The PDK used here is IHP SG13G2 with a modified .lib file: the timing, capacitance and power values were changed, while the .lef, .gds and wire RC files are unchanged. All results below are for the modified .lib, and differ from what the original PDK gives.

--- src/rtl/serial_adder_pkg.sv ---
// ============================================================================
// Module      : serial_adder_pkg
// Description : Shared FSM state type and default width for serial_adder.
// Revision    : 1.0
// ============================================================================
`default_nettype none

package serial_adder_pkg;

    typedef enum logic [1:0] {
        IDLE = 2'd0,
        RUN  = 2'd1,
        DONE = 2'd2
    } state_t;

    localparam int SERIAL_ADDER_WIDTH = 8;

endpackage : serial_adder_pkg

`default_nettype wire

--- src/rtl/full_adder.sv ---
// ============================================================================
// Module      : full_adder
// Description : Single-bit full adder cell.
// Revision    : 1.0
// ============================================================================
`default_nettype none

module full_adder (
    input  logic a,
    input  logic b,
    input  logic carry_in,
    output logic sum,
    output logic carry_out
);

    assign sum       = a ^ b ^ carry_in;
    assign carry_out = (a & b) | (carry_in & (a ^ b));

endmodule : full_adder

`default_nettype wire

--- src/rtl/serial_adder.sv ---
// ============================================================================
// Module      : serial_adder
// Description : Bit-serial WIDTH-bit adder, LSB first, one bit per clock, with
//               valid/ready handshakes. SERIAL_ADDER_SUB_EN adds a `sub` input.
// Revision    : 1.0
// ============================================================================
`default_nettype none

module serial_adder
    import serial_adder_pkg::*;
#(
    parameter int WIDTH = SERIAL_ADDER_WIDTH
) (
    input  logic             clk,
    input  logic             rst_n,
    input  logic             in_valid,
    output logic             in_ready,
    input  logic [WIDTH-1:0] a,
    input  logic [WIDTH-1:0] b,
    input  logic             carry_in,
`ifdef SERIAL_ADDER_SUB_EN
    input  logic             sub,
`endif
    output logic             out_valid,
    input  logic             out_ready,
    output logic [WIDTH-1:0] sum,
    output logic             carry_out
);

    localparam int                   c_cnt_w    = $clog2(WIDTH);
    localparam logic [c_cnt_w-1:0]   c_cnt_last = c_cnt_w'(WIDTH - 1);

    state_t             r_state;
    state_t             w_state_nxt;
    logic [WIDTH-1:0]   r_a;
    logic [WIDTH-1:0]   r_b;
    logic [WIDTH-1:0]   r_sum;
    logic               r_carry;
    logic [c_cnt_w-1:0] r_cnt;

    logic               w_fa_sum;
    logic               w_fa_carry;
    logic [WIDTH-1:0]   w_b_load;
    logic               w_carry_load;
    logic               w_accept;

    // Subtraction is a + ~b + 1, so it only changes what is loaded at accept
`ifdef SERIAL_ADDER_SUB_EN
    assign w_b_load     = sub ? ~b : b;
    assign w_carry_load = sub ? 1'b1 : carry_in;
`else
    assign w_b_load     = b;
    assign w_carry_load = carry_in;
`endif

    assign w_accept = in_valid & in_ready;

    full_adder u_full_adder (
        .a         (r_a[0]),
        .b         (r_b[0]),
        .carry_in  (r_carry),
        .sum       (w_fa_sum),
        .carry_out (w_fa_carry)
    );

    always_ff @(posedge clk or negedge rst_n) begin
        if (!rst_n) begin
            r_state <= IDLE;
        end else begin
            r_state <= w_state_nxt;
        end
    end

    always_comb begin
        w_state_nxt = r_state;
        in_ready    = 1'b0;
        out_valid   = 1'b0;
        case (r_state)
            IDLE: begin
                in_ready = 1'b1;
                if (in_valid) begin
                    w_state_nxt = RUN;
                end
            end
            RUN: begin
                if (r_cnt == c_cnt_last) begin
                    w_state_nxt = DONE;
                end
            end
            DONE: begin
                out_valid = 1'b1;
                if (out_ready) begin
                    w_state_nxt = IDLE;
                end
            end
            default: begin
                w_state_nxt = IDLE;
            end
        endcase
    end

    // Sum bits enter at the MSB so after WIDTH shifts bit 0 is the first one computed
    always_ff @(posedge clk or negedge rst_n) begin
        if (!rst_n) begin
            r_a     <= '0;
            r_b     <= '0;
            r_sum   <= '0;
            r_carry <= 1'b0;
            r_cnt   <= '0;
        end else begin
            case (r_state)
                IDLE: begin
                    if (w_accept) begin
                        r_a     <= a;
                        r_b     <= w_b_load;
                        r_carry <= w_carry_load;
                        r_cnt   <= '0;
                    end
                end
                RUN: begin
                    r_a     <= r_a >> 1;
                    r_b     <= r_b >> 1;
                    r_sum   <= {w_fa_sum, r_sum[WIDTH-1:1]};
                    r_carry <= w_fa_carry;
                    r_cnt   <= r_cnt + 1'b1;
                end
                default: begin
                end
            endcase
        end
    end

    assign sum       = r_sum;
    assign carry_out = r_carry;

endmodule : serial_adder

`default_nettype wire

--- config.mk ---
export PLATFORM = ihp-sg13g2
export DESIGN_NAME = serial_adder
export DESIGN_NICKNAME = d
export VERILOG_FILES = /design/src/rtl/serial_adder_pkg.sv /design/src/rtl/full_adder.sv /design/src/rtl/serial_adder.sv
export SDC_FILE = /design/constraint.sdc
export NUM_CORES = 1
export LEC_CHECK = 0
export BUFFER_PORTS_ARGS = -buffer_cell sg13g2_buf_2
export CORE_UTILIZATION = 50
export DETAILED_ROUTE_END_ITERATION = 8
export LIB_FILES = /design/modified/sg13g2_stdcell_typ_1p20V_25C.lib
export PLACE_DENSITY = 0.76
export SYNTH_ARGS = -nofsm -noshare
export SYNTH_HDL_FRONTEND = slang
export SYNTH_SLANG_ARGS = --single-unit
--- constraint.sdc ---
create_clock -name clk -period 1.2 [get_ports clk]
set_input_delay 0.12 -clock clk [delete_from_list [all_inputs] [get_ports clk]]
set_output_delay 0.12 -clock clk [all_outputs]
set_load 0.1 [all_outputs]
--- ihp-sg13g2_excerpts/config.mk ---
# Some lines of ihp-sg13g2/config.mk
# A value set with ?= is a default, which the design's own settings replace.
export DONT_USE_CELLS += \
sg13g2_lgcp_1 \
sg13g2_sighold \
sg13g2_slgcp_1 \
sg13g2_dfrbp_2
export CORE_MARGIN ?= 17.5
export PLACE_DENSITY ?= 0.65
export MIN_ROUTING_LAYER    ?= Metal2
export MAX_ROUTING_LAYER    ?= Metal5
--- ihp-sg13g2_excerpts/tech.lef ---
# Some lines of ihp-sg13g2/lef/sg13g2_tech.lef
LAYER Metal1
  TYPE ROUTING ;
  DIRECTION HORIZONTAL ;
  PITCH 0.42 ;
  WIDTH 0.16 ;
END Metal1
LAYER Metal2
  TYPE ROUTING ;
  DIRECTION VERTICAL ;
  PITCH 0.48 ;
  WIDTH 0.20 ;
END Metal2
LAYER Metal3
  TYPE ROUTING ;
  DIRECTION HORIZONTAL ;
  PITCH 0.42 ;
  WIDTH 0.20 ;
END Metal3
LAYER Metal4
  TYPE ROUTING ;
  DIRECTION VERTICAL ;
  PITCH 0.48 ;
  WIDTH 0.20 ;
END Metal4
LAYER Metal5
  TYPE ROUTING ;
  DIRECTION HORIZONTAL ;
  PITCH 0.42 ;
  WIDTH 0.20 ;
END Metal5
# Some lines of ihp-sg13g2/lef/sg13g2_stdcell.lef
SITE CoreSite
  CLASS CORE ;
  SIZE 0.48 BY 3.78 ;
END CoreSite
--- ihp-sg13g2_excerpts/setRC.tcl ---
# Some lines of ihp-sg13g2/setRC.tcl
# Resistance in kohm and capacitance in pF, per um of wire. Final timing uses extracted values instead.
set_layer_rc -layer Metal2 -resistance 2.53519E-03 -capacitance 1.69121E-04
set_layer_rc -layer Metal3 -resistance 1.54329E-03 -capacitance 1.82832E-04
set_layer_rc -layer Metal4 -resistance 6.31424E-04 -capacitance 1.66454E-04
set_layer_rc -layer Metal5 -resistance 6.84051E-04 -capacitance 8.57431E-05
set_wire_rc -signal -resistance 2.07259E-03 -capacitance 1.73072E-04
set_wire_rc -clock -resistance 2.48603E-03 -capacitance 1.44812E-04
--- ihp-sg13g2_excerpts/modified/cells.lib ---
/* modified .lib (not the original values) */
/* An excerpt, not the whole library; the values are the modified ones that the flow read. Cells:
   for some kinds of gate, the type with the most total area after synthesis of run 1. It also
   covers part of the worst setup path after synthesis of run 1. Delay tables are given for some
   arcs of that path, cut to the rows and columns near its slews and loads. Of an arc's conditions,
   only those that set its delay on the path are kept. The other tables are samples, cut to their
   first index points. Everything else is left out. */
/* /design/modified/sg13g2_stdcell_typ_1p20V_25C.lib (modified) */
library (sg13g2_stdcell_typ_1p20V_25C) {
  delay_model : table_lookup;
  capacitive_load_unit (1,pf);
  leakage_power_unit : "1pW";
  time_unit : "1ns";
  voltage_unit : "1V";
  nom_voltage : 1.2;
  power_lut_template (POWER_7x7ds1) {
    variable_1 : input_transition_time;
    variable_2 : total_output_net_capacitance;
  }
  lu_table_template (TIMING_DELAY_7x7ds1) {
    variable_1 : input_net_transition;
    variable_2 : total_output_net_capacitance;
  }
  power_lut_template (passive_POWER_7x1ds1) {
    variable_1 : input_transition_time;
  }
  cell (sg13g2_a22oi_1) {
    area : 10.8486;
    cell_leakage_power : 165.249;
    pin (Y) {
      direction : "output";
      function : "!((A1*A2)+(B1*B2))";
      timing () {
        related_pin : "A1";
        timing_sense : negative_unate;
        timing_type : combinational;
        cell_rise (TIMING_DELAY_7x7ds1) {
          index_1 ("0.0186, 0.0966, 0.174");
          index_2 ("0.001, 0.0234, 0.039");
          values ( \
            "0.0773277, 0.265336, 0.39431", \
            "0.1173, 0.312964, 0.442471", \
            "0.14107, 0.352608, 0.483273" \
          );
        }
      }
    }
    pin (A1) {
      direction : "input";
      capacitance : 0.0033519;
    }
    pin (A2) {
      direction : "input";
      capacitance : 0.00334335;
    }
    pin (B1) {
      direction : "input";
      capacitance : 0.0032809;
    }
    pin (B2) {
      direction : "input";
      capacitance : 0.00325662;
    }
  }
  cell (sg13g2_and2_1) {
    area : 9.072;
    cell_leakage_power : 116.969;
    pin (X) {
      direction : "output";
      function : "(A*B)";
      timing () {
        related_pin : "A";
        timing_sense : positive_unate;
        timing_type : combinational;
        cell_rise (TIMING_DELAY_7x7ds1) {
          index_1 ("0.0186, 0.0966, 0.174");
          index_2 ("0.001, 0.0234, 0.039");
          values ( \
            "0.0696124, 0.141836, 0.187724", \
            "0.103412, 0.176657, 0.222466", \
            "0.125592, 0.199705, 0.24575" \
          );
        }
      }
    }
    pin (A) {
      direction : "input";
      capacitance : 0.0032799;
    }
    pin (B) {
      direction : "input";
      capacitance : 0.00327159;
    }
  }
  cell (sg13g2_buf_8) {
    area : 23.5872;
    cell_leakage_power : 588.787;
    pin (X) {
      direction : "output";
      function : "A";
      timing () {
        related_pin : "A";
        timing_sense : positive_unate;
        timing_type : combinational;
        cell_rise (TIMING_DELAY_7x7ds1) {
          index_1 ("0.0186, 0.0966");
          index_2 ("0.001, 0.1872");
          values ( \
            "0.0514008, 0.118414", \
            "0.0861842, 0.154279" \
          );
        }
      }
    }
    pin (A) {
      direction : "input";
      capacitance : 0.00788052;
    }
  }
  cell (sg13g2_dfrbpq_1) {
    area : 48.9888;
    cell_leakage_power : 484.99;
    pin (Q) {
      direction : "output";
      function : "IQ";
      timing () {
        related_pin : "CLK";
        timing_sense : non_unate;
        timing_type : rising_edge;
        cell_rise (TIMING_DELAY_7x7ds1) {
          index_1 ("0.0186, 0.0966");
          index_2 ("0.001, 0.0234");
          values ( \
            "0.151623, 0.214909", \
            "0.188067, 0.251911" \
          );
        }
      }
    }
    pin (CLK) {
      direction : "input";
      capacitance : 0.00329592;
      internal_power () {
        rise_power (passive_POWER_7x1ds1) {
          index_1 ("0.0186, 0.0966, 0.174");
          values ( \
            "0.0107154, 0.0103407, 0.0103663" \
          );
        }
      }
    }
    pin (D) {
      direction : "input";
      capacitance : 0.00168935;
    }
    pin (RESET_B) {
      direction : "input";
      capacitance : 0.00605313;
    }
    ff (IQ,IQN) {
      clear : "RESET_B'";
      clocked_on : "CLK";
      next_state : "D";
    }
  }
  cell (sg13g2_inv_1) {
    area : 5.4432;
    cell_leakage_power : 56.0728;
    pin (Y) {
      direction : "output";
      function : "!(A)";
      timing () {
        related_pin : "A";
        timing_sense : negative_unate;
        timing_type : combinational;
        cell_fall (TIMING_DELAY_7x7ds1) {
          index_1 ("0.0186, 0.0966, 0.174");
          index_2 ("0.001, 0.0234");
          values ( \
            "0.0254513, 0.0923497", \
            "0.0507958, 0.150848", \
            "0.0645207, 0.194426" \
          );
        }
      }
    }
    pin (A) {
      direction : "input";
      capacitance : 0.00243733;
    }
  }
  cell (sg13g2_mux2_1) {
    area : 18.144;
    cell_leakage_power : 246.339;
    pin (X) {
      direction : "output";
      function : "(!S*A0)+(S*A1)";
      timing () {
        related_pin : "A0";
        timing_sense : positive_unate;
        timing_type : combinational;
        cell_rise (TIMING_DELAY_7x7ds1) {
          index_1 ("0.0186, 0.0966");
          index_2 ("0.001, 0.0234");
          values ( \
            "0.0979808, 0.185564", \
            "0.142025, 0.230021" \
          );
        }
      }
      internal_power () {
        related_pin : "S";
        rise_power (POWER_7x7ds1) {
          index_1 ("0.0186, 0.0966, 0.174");
          index_2 ("0.001, 0.0234, 0.039");
          values ( \
            "0.0056276, 0.00586357, 0.00588062", \
            "0.00557097, 0.00579497, 0.00583118", \
            "0.00555162, 0.00573173, 0.00576992" \
          );
        }
      }
    }
    pin (A0) {
      direction : "input";
      capacitance : 0.00350349;
    }
    pin (A1) {
      direction : "input";
      capacitance : 0.00363461;
    }
    pin (S) {
      direction : "input";
      capacitance : 0.00636339;
    }
  }
  cell (sg13g2_nand2b_1) {
    area : 9.072;
    cell_leakage_power : 117.042;
    pin (Y) {
      direction : "output";
      function : "!(!A_N*B)";
      timing () {
        related_pin : "B";
        timing_sense : negative_unate;
        timing_type : combinational;
        cell_fall (TIMING_DELAY_7x7ds1) {
          index_1 ("0.6408, 1.263");
          index_2 ("0.001, 0.0234");
          values ( \
            "0.208031, 0.576202", \
            "0.269657, 0.782961" \
          );
        }
      }
    }
    pin (A_N) {
      direction : "input";
      capacitance : 0.00219734;
    }
    pin (B) {
      direction : "input";
      capacitance : 0.00296486;
    }
  }
  cell (sg13g2_nor2_1) {
    area : 7.2576;
    pin (Y) {
      direction : "output";
      function : "!(A+B)";
      timing () {
        related_pin : "B";
        timing_sense : negative_unate;
        timing_type : combinational;
        cell_rise (TIMING_DELAY_7x7ds1) {
          index_1 ("0.0186, 0.0966");
          index_2 ("0.0648, 0.108");
          values ( \
            "0.454925, 0.732971", \
            "0.495217, 0.773731" \
          );
        }
      }
    }
    pin (A) {
      direction : "input";
      capacitance : 0.00383126;
    }
    pin (B) {
      direction : "input";
      capacitance : 0.00367802;
    }
  }
  cell (sg13g2_nor2b_1) {
    area : 9.072;
    cell_leakage_power : 87.2729;
    pin (Y) {
      direction : "output";
      function : "!(A+!B_N)";
    }
    pin (A) {
      direction : "input";
      capacitance : 0.00368358;
    }
    pin (B_N) {
      direction : "input";
      capacitance : 0.00285507;
    }
  }
  cell (sg13g2_o21ai_1) {
    area : 9.072;
    cell_leakage_power : 100.046;
    pin (Y) {
      direction : "output";
      function : "!((A1+A2)*B1)";
      timing () {
        related_pin : "B1";
        timing_sense : negative_unate;
        timing_type : combinational;
        when : "(!A1 * A2)";
        cell_rise (TIMING_DELAY_7x7ds1) {
          index_1 ("0.174, 0.3294, 0.6408");
          index_2 ("0.001, 0.0234");
          values ( \
            "0.101895, 0.299023", \
            "0.130819, 0.393769", \
            "0.169157, 0.535067" \
          );
        }
      }
      internal_power () {
        related_pin : "B1";
        rise_power (POWER_7x7ds1) {
          index_1 ("0.0186, 0.0966");
          index_2 ("0.001, 0.0234, 0.039");
          values ( \
            "0.00182971, 0.00238457, 0.00237633", \
            "0.00166401, 0.00212956, 0.00217166" \
          );
        }
      }
    }
    pin (A1) {
      direction : "input";
      capacitance : 0.0043493;
    }
    pin (A2) {
      direction : "input";
      capacitance : 0.00430937;
    }
    pin (B1) {
      direction : "input";
      capacitance : 0.00414042;
    }
  }
  cell (sg13g2_xnor2_1) {
    area : 14.5152;
    cell_leakage_power : 111.017;
    pin (Y) {
      direction : "output";
      function : "!(A^B)";
      timing () {
        related_pin : "A";
        timing_sense : non_unate;
        timing_type : combinational;
        cell_rise (TIMING_DELAY_7x7ds1) {
          index_1 ("0.0186, 0.0966, 0.174");
          index_2 ("0.001, 0.0234, 0.039");
          values ( \
            "0.0614676, 0.210649, 0.312272", \
            "0.0925897, 0.246999, 0.349033", \
            "0.111923, 0.278395, 0.381311" \
          );
        }
      }
    }
    pin (A) {
      direction : "input";
      capacitance : 0.00674615;
    }
    pin (B) {
      direction : "input";
      capacitance : 0.00610597;
    }
  }
}
The following results are with the modified .lib, not the original.
## After elaboration in Yosys (flattened, before gate mapping)

Cells that the tools add are included.

| cells by class | value |
|---|---|
| $add $sub $neg | 1 |
| multipliers | 0 |
| divide/modulo/power cells | 0 |
| $lt $le $gt $ge | 0 |
| eq/ne operators | 7 |
| shift operators | 0 |
| mux-type cells | 14 |
| bitwise gates (word level) | 6 |
| reductions and logical operators | 4 |

Operators by type and width:

| kind | number |
|---|---|
| 8-bit one-hot mux with 2 select lines | 2 |
| 8-bit 2-to-1 mux | 2 |
| 2-bit inequality test (second input constant) | 4 |
| 2-bit 2-to-1 mux | 3 |
| 2-bit one-hot mux with 3 select lines | 1 |
| 3-bit one-hot mux with 2 select lines | 1 |
| 3-bit by 1-bit adder with 3-bit output (second input constant) | 1 |
| 1-bit bitwise AND | 3 |
| 3-bit == test (second input constant) | 1 |
| 1-bit 2-to-1 mux | 3 |
| 3-bit 2-to-1 mux | 1 |
| 3-bit AND reduction | 1 |
| 2-bit by 1-bit == test with 1-bit output (second input constant) | 1 |
| 2-bit == test (second input constant) | 1 |
| 2-bit zero test | 1 |
| 1-bit one-hot mux with 2 select lines | 1 |
| 2-bit AND reduction | 1 |
| 2-bit nonzero test | 1 |
| 1-bit XOR | 2 |
| 1-bit OR | 1 |

| word-level totals | value |
|---|---|
| flip-flop bits (word level) | 30 |
| bits in latches | 0 |
| RAM bits | 0 |
| bits in read-only memories | 0 |
| input port bits | 21 |
| output and inout bits | 11 |
| logic and storage cells | 38 |
| memories | 0 |

## Depth between registers and ports, before layout

Gate-level depths: netlist of run 1.

| logic depth | value |
|---|---|
| depth in word-level cells | 5 |
| depth in mapped cells | 7 |
| depth with buffers taken out | 4 |

## By module

From an unflattened synthesis of run 1, not the netlist that was laid out.

| unflattened totals | value |
|---|---|
| cells, all modules | 128 |
| area, all modules | 2,557.4 um^2 |

Modules (own cells, without submodules):

| module | times used | cells each | area each (um^2) | sequential area each (um^2) |
|---|---|---|---|---|
| serial_adder | 1 | 123 | 2,504.8 | 1,469.7 |
| full_adder | 1 | 5 | 52.6 | 0.0 |

## Worst setup path before layout of run 1

No wires, ideal clock.

| timing path | value |
|---|---|
| kind | register -> register |
| start | reg r_state[1] |
| end | reg r_state[1] |
| library setup time | 0.147 ns |
| arrival time | 1.417 ns |
| data required time | 1.053 ns |
| path slack | -0.364 ns |
| cell stages (with the launch flop) | 5 |
| path buffers | 0 |
| clock period less this slack | 1.564 ns |
| cells stage by stage | dfrbpq_1 -> inv_1 -> nor2_1 -> nand2b_1 -> o21ai_1 |

| between the ends | value |
|---|---|
| word-level cells in the longest chain between the ends | 3 |
| elaborated cells between the ends (all ways) | 8 |
| those cells by class | eq/ne (5); mux (1); reduce/logical (2) |

RTL lines:

| what | RTL line | text |
|---|---|---|
| start, declared | serial_adder.sv:33 | `state_t r_state;` |
| start signal, assigned | serial_adder.sv:70 | `r_state <= w_state_nxt;` |
| 2-bit by 1-bit == test with 1-bit output, or another cell as far along | serial_adder.sv:78 | `case (r_state)` |
| 2-bit inequality test (no line) | -- |  |
| 3-bit AND reduction (no line) | -- |  |

Several ways; a longest one is shown, not always the timed one.
A chain may end at the register's enable or synchronous reset.

## Worst setup path in the final report of run 1

| timing path | value |
|---|---|
| start | reg r_state[0] |
| end | reg r_b[6] |

| between the ends | value |
|---|---|
| word-level cells in the longest chain between the ends | 5 |
| elaborated cells between the ends (all ways) | 8 |
| those cells by class | eq/ne (2); mux (2); bitwise (1); reduce/logical (3) |

RTL lines:

| what | RTL line | text |
|---|---|---|
| 2-bit zero test | serial_adder.sv:78, serial_adder.sv:111 |  |
| 1-bit 2-to-1 mux | serial_adder.sv:78 |  |
| 1-bit bitwise AND | serial_adder.sv:56 | `assign w_accept = in_valid & in_ready;` |
| 2-bit inequality test (no line) | -- |  |
| 2-bit AND reduction (no line) | -- |  |
| end signal, assigned | serial_adder.sv:115 | `r_b <= w_b_load;` |
| end signal, assigned | serial_adder.sv:122 | `r_b <= r_b >> 1;` |
| end, declared | serial_adder.sv:36 | `logic [WIDTH-1:0] r_b;` |

Several ways; a longest one is shown, not always the timed one.

## Cells and area after synthesis of run 1, for the excerpt's cell types

Cells by type:

| library cell | number | area of all instances (um^2) |
|---|---|---|
| dfrbpq_1 | 30 | 1,469.7 |
| mux2_1 | 35 | 635.0 |
| o21ai_1 | 9 | 81.6 |
| buf_8 | 2 | 47.2 |
| nand2b_1 | 4 | 36.3 |
| inv_1 | 5 | 27.2 |
| a22oi_1 | 2 | 21.7 |
| nor2b_1 | 2 | 18.1 |
| nor2_1 | 2 | 14.5 |
| xnor2_1 | 1 | 14.5 |
| and2_1 | 1 | 9.1 |
| types not in the excerpt (11) | 17 | 174.2 |
| all cells | 110 | 2,549.2 |

## Cell delays on the worst setup path before layout of run 1

No wires, ideal clock.

| launch | value |
|---|---|
| kind | register -> register |
| launch clock arrival | 0.0000 ns |

Arcs:

| library cell | pins | edges | input slew (ns) | fanout | load (pF) | arc delay (ns) |
|---|---|---|---|---|---|---|
| dfrbpq_1 | CLK->Q | rise->rise | 0.0000 | 6 | 0.0174 | 0.1890 |
| inv_1 | A->Y | rise->fall | 0.0775 | 3 | 0.0108 | 0.0848 |
| nor2_1 | B->Y | fall->rise | 0.0634 | 2 | 0.1031 | 0.7247 |
| nand2b_1 | B->Y | rise->fall | 0.9486 | 1 | 0.0040 | 0.2979 |
| o21ai_1 | B1->Y | fall->rise | 0.2396 | 1 | 0.0017 | 0.1209 |

| end of the path | value |
|---|---|
| arrival time | 1.4173 ns |
| data required time | 1.0530 ns |
| path slack | -0.3644 ns |

The following results are with the modified .lib, not the original.
==> flow_metrics.env, run 1 <==
export IMPL_synth_top_cell_area_share_pct=57.65
export IMPL_drv_fanout=0
export IMPL_gr_max_usage_layer="Metal2"
export IMPL_htreeDepth=3
export IMPL_drtIter0Drc=85
export IMPL_cts_root_buf="buf_4"
export IMPL_max_cap_viol_count=0
export IMPL_path_cells="o21ai_1 > buf_2 > buf_2 > mux2_1"
export IMPL_synth_comb_area_leader="multiplexers"
export IMPL_synth_cells=110
export IMPL_netlist_top_cell_by_area="dfrbpq_1"
export IMPL_first_pass_iters=4
export IMPL_drcViolationCount=0
export IMPL_synth_xor_area_share_pct=1.139
export IMPL_grt_pass1_wl_um=6573
export IMPL_relSlewSlack_pct=89.99
export IMPL_cp_common_cell="buf_2"
export IMPL_synth_compound_area_share_pct=5.478
export IMPL_ys_types=22
export IMPL_fp_dieH_um=106.4
export IMPL_ios=32
export IMPL_vias=934
export IMPL_end_kind="flip-flop"
export IMPL_finalSetupViolations=0
export IMPL_yosys_warnings=1
export IMPL_cp_max_fo=8
export IMPL_numCtsBuffers=9
export IMPL_post_route_cells_drive_above_1_share_pct=33.75
export IMPL_tightest_slew_ps=250.9
export IMPL_syn_nets=131
export IMPL_nets=181
export IMPL_ir_drop_v=0.005656
export IMPL_core_area_mm2=0.004834
export IMPL_clkTransAtPathRegs_ps=30
export IMPL_power_mw=4.353
export IMPL_die_area_mm2=0.01132
export IMPL_grt_metal2_usage_pct=14.20
export IMPL_path_class="flip-flop to flip-flop"
export IMPL_slowest_delay_ps=230
export IMPL_hold_worst_slack_ps=145.7
export IMPL_cp_required_ps=1270
export IMPL_fin_crit_ps=1115
export IMPL_grt_overflow=0
export IMPL_power_density_mw_per_mm2=1431
export IMPL_num_tap_cells=0
export IMPL_die_x_um=106.4
export IMPL_cts_hold_buf=0
export IMPL_wl_per_cell_um=25.24
export IMPL_status="finished, final reports clean"
export IMPL_drt_total_wl_um=4039
export IMPL_mappedNetlistArea_mm2=0.002549
export IMPL_start_util_pct=52.74
export IMPL_clock_skew_ps=5.023
export IMPL_gp_congestion=0.5026
export IMPL_grt_util_all_layers_pct=5.626
export IMPL_cts_sinks=30
export IMPL_avgSynthCellArea_um2=23.17
export IMPL_cts_buffer_depth=2
export IMPL_antenna_found_initial=0
export IMPL_fmax_ghz=0.8969
export IMPL_period_share_pct=92.91
export IMPL_metal3_usage_pct=8.930
export IMPL_cts_tree="built"
export IMPL_synth_simple_area_share_pct=6.264
export IMPL_rows=18
export IMPL_drtAntennaViolNets=0
export IMPL_power_leakage_nw=87.34
export IMPL_hp_class="input port to async pin"
export IMPL_maxSlewViolCount=0
export IMPL_hold_viol_final=0
export IMPL_worstSkewPairLatency_ps=190
export IMPL_yosys_mux_area_fraction_pct=24.91
export IMPL_grt_pass1_vias=1060
export IMPL_seq_area_frac_synth_pct=57.65
export IMPL_avgViaCountPerCell=5.838
export IMPL_use_metal4_pct=0
export IMPL_antenna_cells=0
export IMPL_synthTopCellsByArea="dfrbpq_1 (58%), mux2_1 (25%), o21ai_1 (3.2%)"
export IMPL_ys_ff_latch=30
export IMPL_grt_max_degree=9
export IMPL_startpoint_type="flip-flop"
export IMPL_area_growth_pct=19.36
export IMPL_arrival_ps=1190
export IMPL_hpwl_um=3134
export IMPL_critPathSlowestCell="dfrbpq_1"
export IMPL_port_buffers=31
==> critical path: cells and delay by family (launching register included) <==
| kind | cells | cell delay (ps) |
|---|---|---|
| buffers and inverters | 2 | 320 |
| flip-flops | 1 | 230 |
| multiplexers | 1 | 230 |
| AO/OA/AOI/OAI | 1 | 220 |
==> logic make-up (layout without fill, tap and decap cells) <==
| kind of cell | count (synthesis) | count (layout) |
|---|---|---|
| buf+inv | 11 | 61 |
| simple gates | 18 | 18 |
| xor+xnor | 2 | 2 |
| mux | 35 | 35 |
| compound gates | 14 | 14 |
| flops | 30 | 30 |
==> cells in the mapped netlist (all sizes together) <==
library cell and number:
buf 6, inv 5, nor2 2, nand2 5, nand3 2, a22oi 2, mux2 35, a21oi 1
a221oi 1, nor2b 2, xor2 1, dfrbpq 30, nand2b 4, a21o 1, xnor2 1, and2 1
nor3 1, o21ai 9, nand4 1
==> worst paths after layout <==
check	from	end	slack [ps]	depth (start not counted)
setup / recovery	r_state[0]$_DFFE_PN0P_	r_b[6]$_DFFE_PN0P_	90	4
hold / removal	rst_n	carry_out$_DFFE_PN0P_	150	1
setup reg to reg	r_state[0]$_DFFE_PN0P_	r_b[6]$_DFFE_PN0P_	90	4
hold reg to reg	sum[0]$_DFFE_PN0P_	sum[0]$_DFFE_PN0P_	350	1
max in group asynchronous	rst_n	r_a[7]$_DFFE_PN0P_	760	2
min in group clk	carry_in	carry_out$_DFFE_PN0P_	160	3
==> stage by stage <==
step	cell area [um^2]	std cells	setup TNS [ps]	util [%]	setup slack, ps
after floorplan	2558	110	0	-	13.61
after global placement	2865	148	0	59.27	97.89
after detailed placement	2865	148	0	59.27	1.266
after CTS	3025	159	0	62.58	4.472
after global routing	3043	160	-14.59	62.95	-9.186
final	3043	160	0	62.95	85.09
==> cell usage in the layout, fill, tap and decap left out, drive strengths merged <==
master / n
inv: 5
nand2: 5
nand4: 1
dfrbpq: 30
buf: 56
xor2: 1
xnor2: 1
nor2b: 2
nand3: 2
mux2: 35
and2: 1
a221oi: 1
o21ai: 9
a21oi: 1
nor2: 2
nand2b: 4
a22oi: 2
nor3: 1
a21o: 1
==> flip-flops by register name, summed over array words and instances (netlist names) <==
signal / flops
r_cnt: 3
r_b: 8
sum: 8
r_a: 8
carry_out: 1
r_state: 2
==> power breakdown <==
group	internal, mW	switching [mW]
sequential	1.95	0.239
clock	0.210	0.244
combinational	0.595	1.12
==> layout make-up <==
cell class,instances,area (um^2)
timing repair buffer,45,408.2
multi-input combinational,69,976.1
sequential,30,1471
clock buffer,11,159.7
fill,244,1791
inverter,5,27.22
==> repair_timing <==
action                                  4_1_cts  5_1_grt
setup buffers                                 0        1
endpoints found under the setup margin        0        9
resized for setup                             0        4
==> routing by layer <==
metal | share of wire, % | wire, um | vias to the layer above
Metal2 | 53 | 2143 | 411
Metal3 | 44 | 1797 | 12
Metal5 | 0.099 | 4 | -
Metal1 | - | - | 509
Metal4 | 2.3 | 94 | 2
Note: power is estimated with default switching activity, not from simulation.
==> run 2: changes to the inputs <==
--- a/config.mk
+++ b/config.mk
@@ -6,10 +6,10 @@
 export NUM_CORES = 1
 export LEC_CHECK = 0
 export BUFFER_PORTS_ARGS = -buffer_cell sg13g2_buf_2
-export CORE_UTILIZATION = 50
+export CORE_UTILIZATION = 54
 export DETAILED_ROUTE_END_ITERATION = 8
 export LIB_FILES = /design/modified/sg13g2_stdcell_typ_1p20V_25C.lib
-export PLACE_DENSITY = 0.76
+export PLACE_DENSITY = 0.82
 export SYNTH_ARGS = -nofsm -noshare
 export SYNTH_HDL_FRONTEND = slang
 export SYNTH_SLANG_ARGS = --single-unit
The following results are with the modified .lib, not the original.
==> flow_metrics.env, run 2 (synthesis gave the netlist of run 1 again) <==
export IMPL_rsz0062_at_grt="no"
export IMPL_grt_util_all_layers_pct=6.033
export IMPL_combPwrFrac_pct=39.8
export IMPL_maxSlewViolCount=0
export IMPL_multi_input_area_um2=976.1
export IMPL_fill_cells=198
export IMPL_rows=17
export IMPL_finalNonFillerCells=167
export IMPL_p_sw_mw=1.633
export IMPL_num_tap_cells=0
export IMPL_clock_skew_ps=10.14
export IMPL_antenna_found_initial=0
export IMPL_grt_overflow=0
export IMPL_core_area_mm2=0.004380
export IMPL_metal3_length_um=1755
export IMPL_die_x_um=103.7
export IMPL_fin_crit_ps=1102
export IMPL_area_growth_pct=19.79
export IMPL_drtIter0Drc=54
export IMPL_layout_setup_ws_ps=98.33
export IMPL_pwr_share_clk_pct=9.6
export IMPL_period_share_pct=91.81
export IMPL_numCtsBuffers=9
export IMPL_intPower_mw=2.704
export IMPL_cts_sinks=30
export IMPL_gp_congestion=0.4949
export IMPL_layout_commonest_cell="buf_2"
export IMPL_wl_metal2_um=2481
export IMPL_ios=32
export IMPL_power_density_mw_per_mm2=1420
export IMPL_cts_root_buf="buf_2"
export IMPL_htreeDepth=3
export IMPL_p_seq_share_pct=50.6
export IMPL_fp_dieH_um=103.7
export IMPL_grt_pass1_vias=1004
export IMPL_tightest_slew_ps=226.1
export IMPL_hpwl_um=3305
export IMPL_arrival_ps=1170
export IMPL_first_pass_iters=4
export IMPL_post_route_cells_drive_above_1_share_pct=35.33
export IMPL_cp_required_ps=1260
export IMPL_antenna_cells=0
export IMPL_pre_cts_ws_ps=-34.40
export IMPL_nets=183
export IMPL_reg2reg_setup_slack_ps=100
export IMPL_fmax_ghz=0.9077
export IMPL_final_cell_mix="buf_2 (48), mux2_1 (35), dfrbpq_1 (27)"
export IMPL_max_cap_viol_count=0
export IMPL_reg2reg_to="sum[7]$_DFFE_PN0P_"
export IMPL_finalSetupViolations=0
export IMPL_avgViaCountPerCell=5.784
export IMPL_power_mw=4.336
export IMPL_hold_viol_final=0
export IMPL_grt_max_degree=9
export IMPL_startpoint_type="flip-flop"
export IMPL_status="finished, final reports clean"
export IMPL_path_class="flip-flop to flip-flop"
export IMPL_start_util_pct=58.20
export IMPL_seq_area_mm2=0.001475
export IMPL_cts_buffer_depth=2
export IMPL_drcViolationCount=0
export IMPL_power_leakage_nw=71.67
export IMPL_hp_class="input port to async pin"
export IMPL_design_area_mm2=0.003054
export IMPL_wl_per_cell_um=25.77
export IMPL_clkTransAtPathRegs_ps=50
export IMPL_cts_tree="built"
export IMPL_ir_drop_v=0.005974
export IMPL_grt_pass1_wl_um=6660
export IMPL_reg2reg_from="r_state[1]$_DFFE_PN0P_"
export IMPL_die_area_mm2=0.01076
export IMPL_cp_max_fo=8
export IMPL_worstSkewPairLatency_ps=210
export IMPL_relSlewSlack_pct=90.98
export IMPL_drtAntennaViolNets=0
export IMPL_dp_cells=149
export IMPL_drt_total_wl_um=4304
export IMPL_placed_cell_area_mm2=0.002878
export IMPL_wl_metal4_um=67
export IMPL_drv_fanout=0
export IMPL_vias=966
export IMPL_r2r_cells=5
export IMPL_port_buffers=31
export IMPL_switching_share_pct=37.65
export IMPL_end_kind="flip-flop"
run 2: repair_timing:
action,in CTS,in global routing
endpoints found under the setup margin,9,10
hold buffers,0,0
setup buffers,1,1
resized for setup,1,4
pin swaps,0,2
run 2: worst max path at each step:
stage / depth (start not counted) / slack (ps) / startpoint / to
global route: 6 / 20 / r_state[1]$_DFFE_PN0P_ / r_cnt[2]$_DFFE_PN0P_
detailed placement: 5 / -30 / r_state[1]$_DFFE_PN0P_ / sum[7]$_DFFE_PN0P_
floorplan: 4 / 10 / r_state[1]$_DFFE_PN0P_ / r_state[1]$_DFFE_PN0P_
global placement: 5 / 40 / r_state[1]$_DFFE_PN0P_ / sum[7]$_DFFE_PN0P_
CTS: 3 / 30 / r_state[0]$_DFFE_PN0P_ / r_cnt[2]$_DFFE_PN0P_
finish: 5 / 100 / r_state[1]$_DFFE_PN0P_ / sum[7]$_DFFE_PN0P_
run 2: layout make-up:
| cell class | count | share of cell area [%] |
|---|---|---|
| sequential | 30 | 48.31 |
| multi-input combinational | 69 | 31.97 |
| timing repair buffer | 47 | 14.02 |
| clock buffer | 16 | 4.813 |
| inverter | 5 | 0.8913 |
run 2: routing by layer:
metal	track usage, %	vias to the layer above	part of all wire (%)
Metal1	-	515	-
Metal5	0	-	0
Metal3	8.891	16	41
Metal2	16.21	435	58
Metal4	0	0	1.6
run 2: worst max-delay path, cell delays in order (launching register included):
cell      delay (ps)
dfrbpq_2         220
nand2b_2         190
buf_2            140
buf_2            160
nand2_1          140
o21ai_1          100
run 2: through the flow:
| stage | hold WS [ps] | TNS [ps] | utilization [%] |
|---|---|---|---|
| after CTS | 108.4 | 0 | 69.26 |
| final | 113.6 | 0 | 69.72 |
| after detailed placement | 331.6 | -39.79 | 65.70 |
| after floorplan | 214.1 | 0 | - |
| after global routing | 88.69 | 0 | 69.72 |
| after global placement | 326.4 | 0 | 65.70 |
run 2: power by group through the flow:
stage | sequential (mW) | combinational (mW) | clock (mW)
finish | 2.19 | 1.73 | 0.415
global route | 2.23 | 1.84 | 0.470
CTS | 2.19 | 1.72 | 0.424
detailed placement | 2.21 | 1.71 | 0
global placement | 2.18 | 1.65 | 0
floorplan | 2.64 | 0.945 | 0
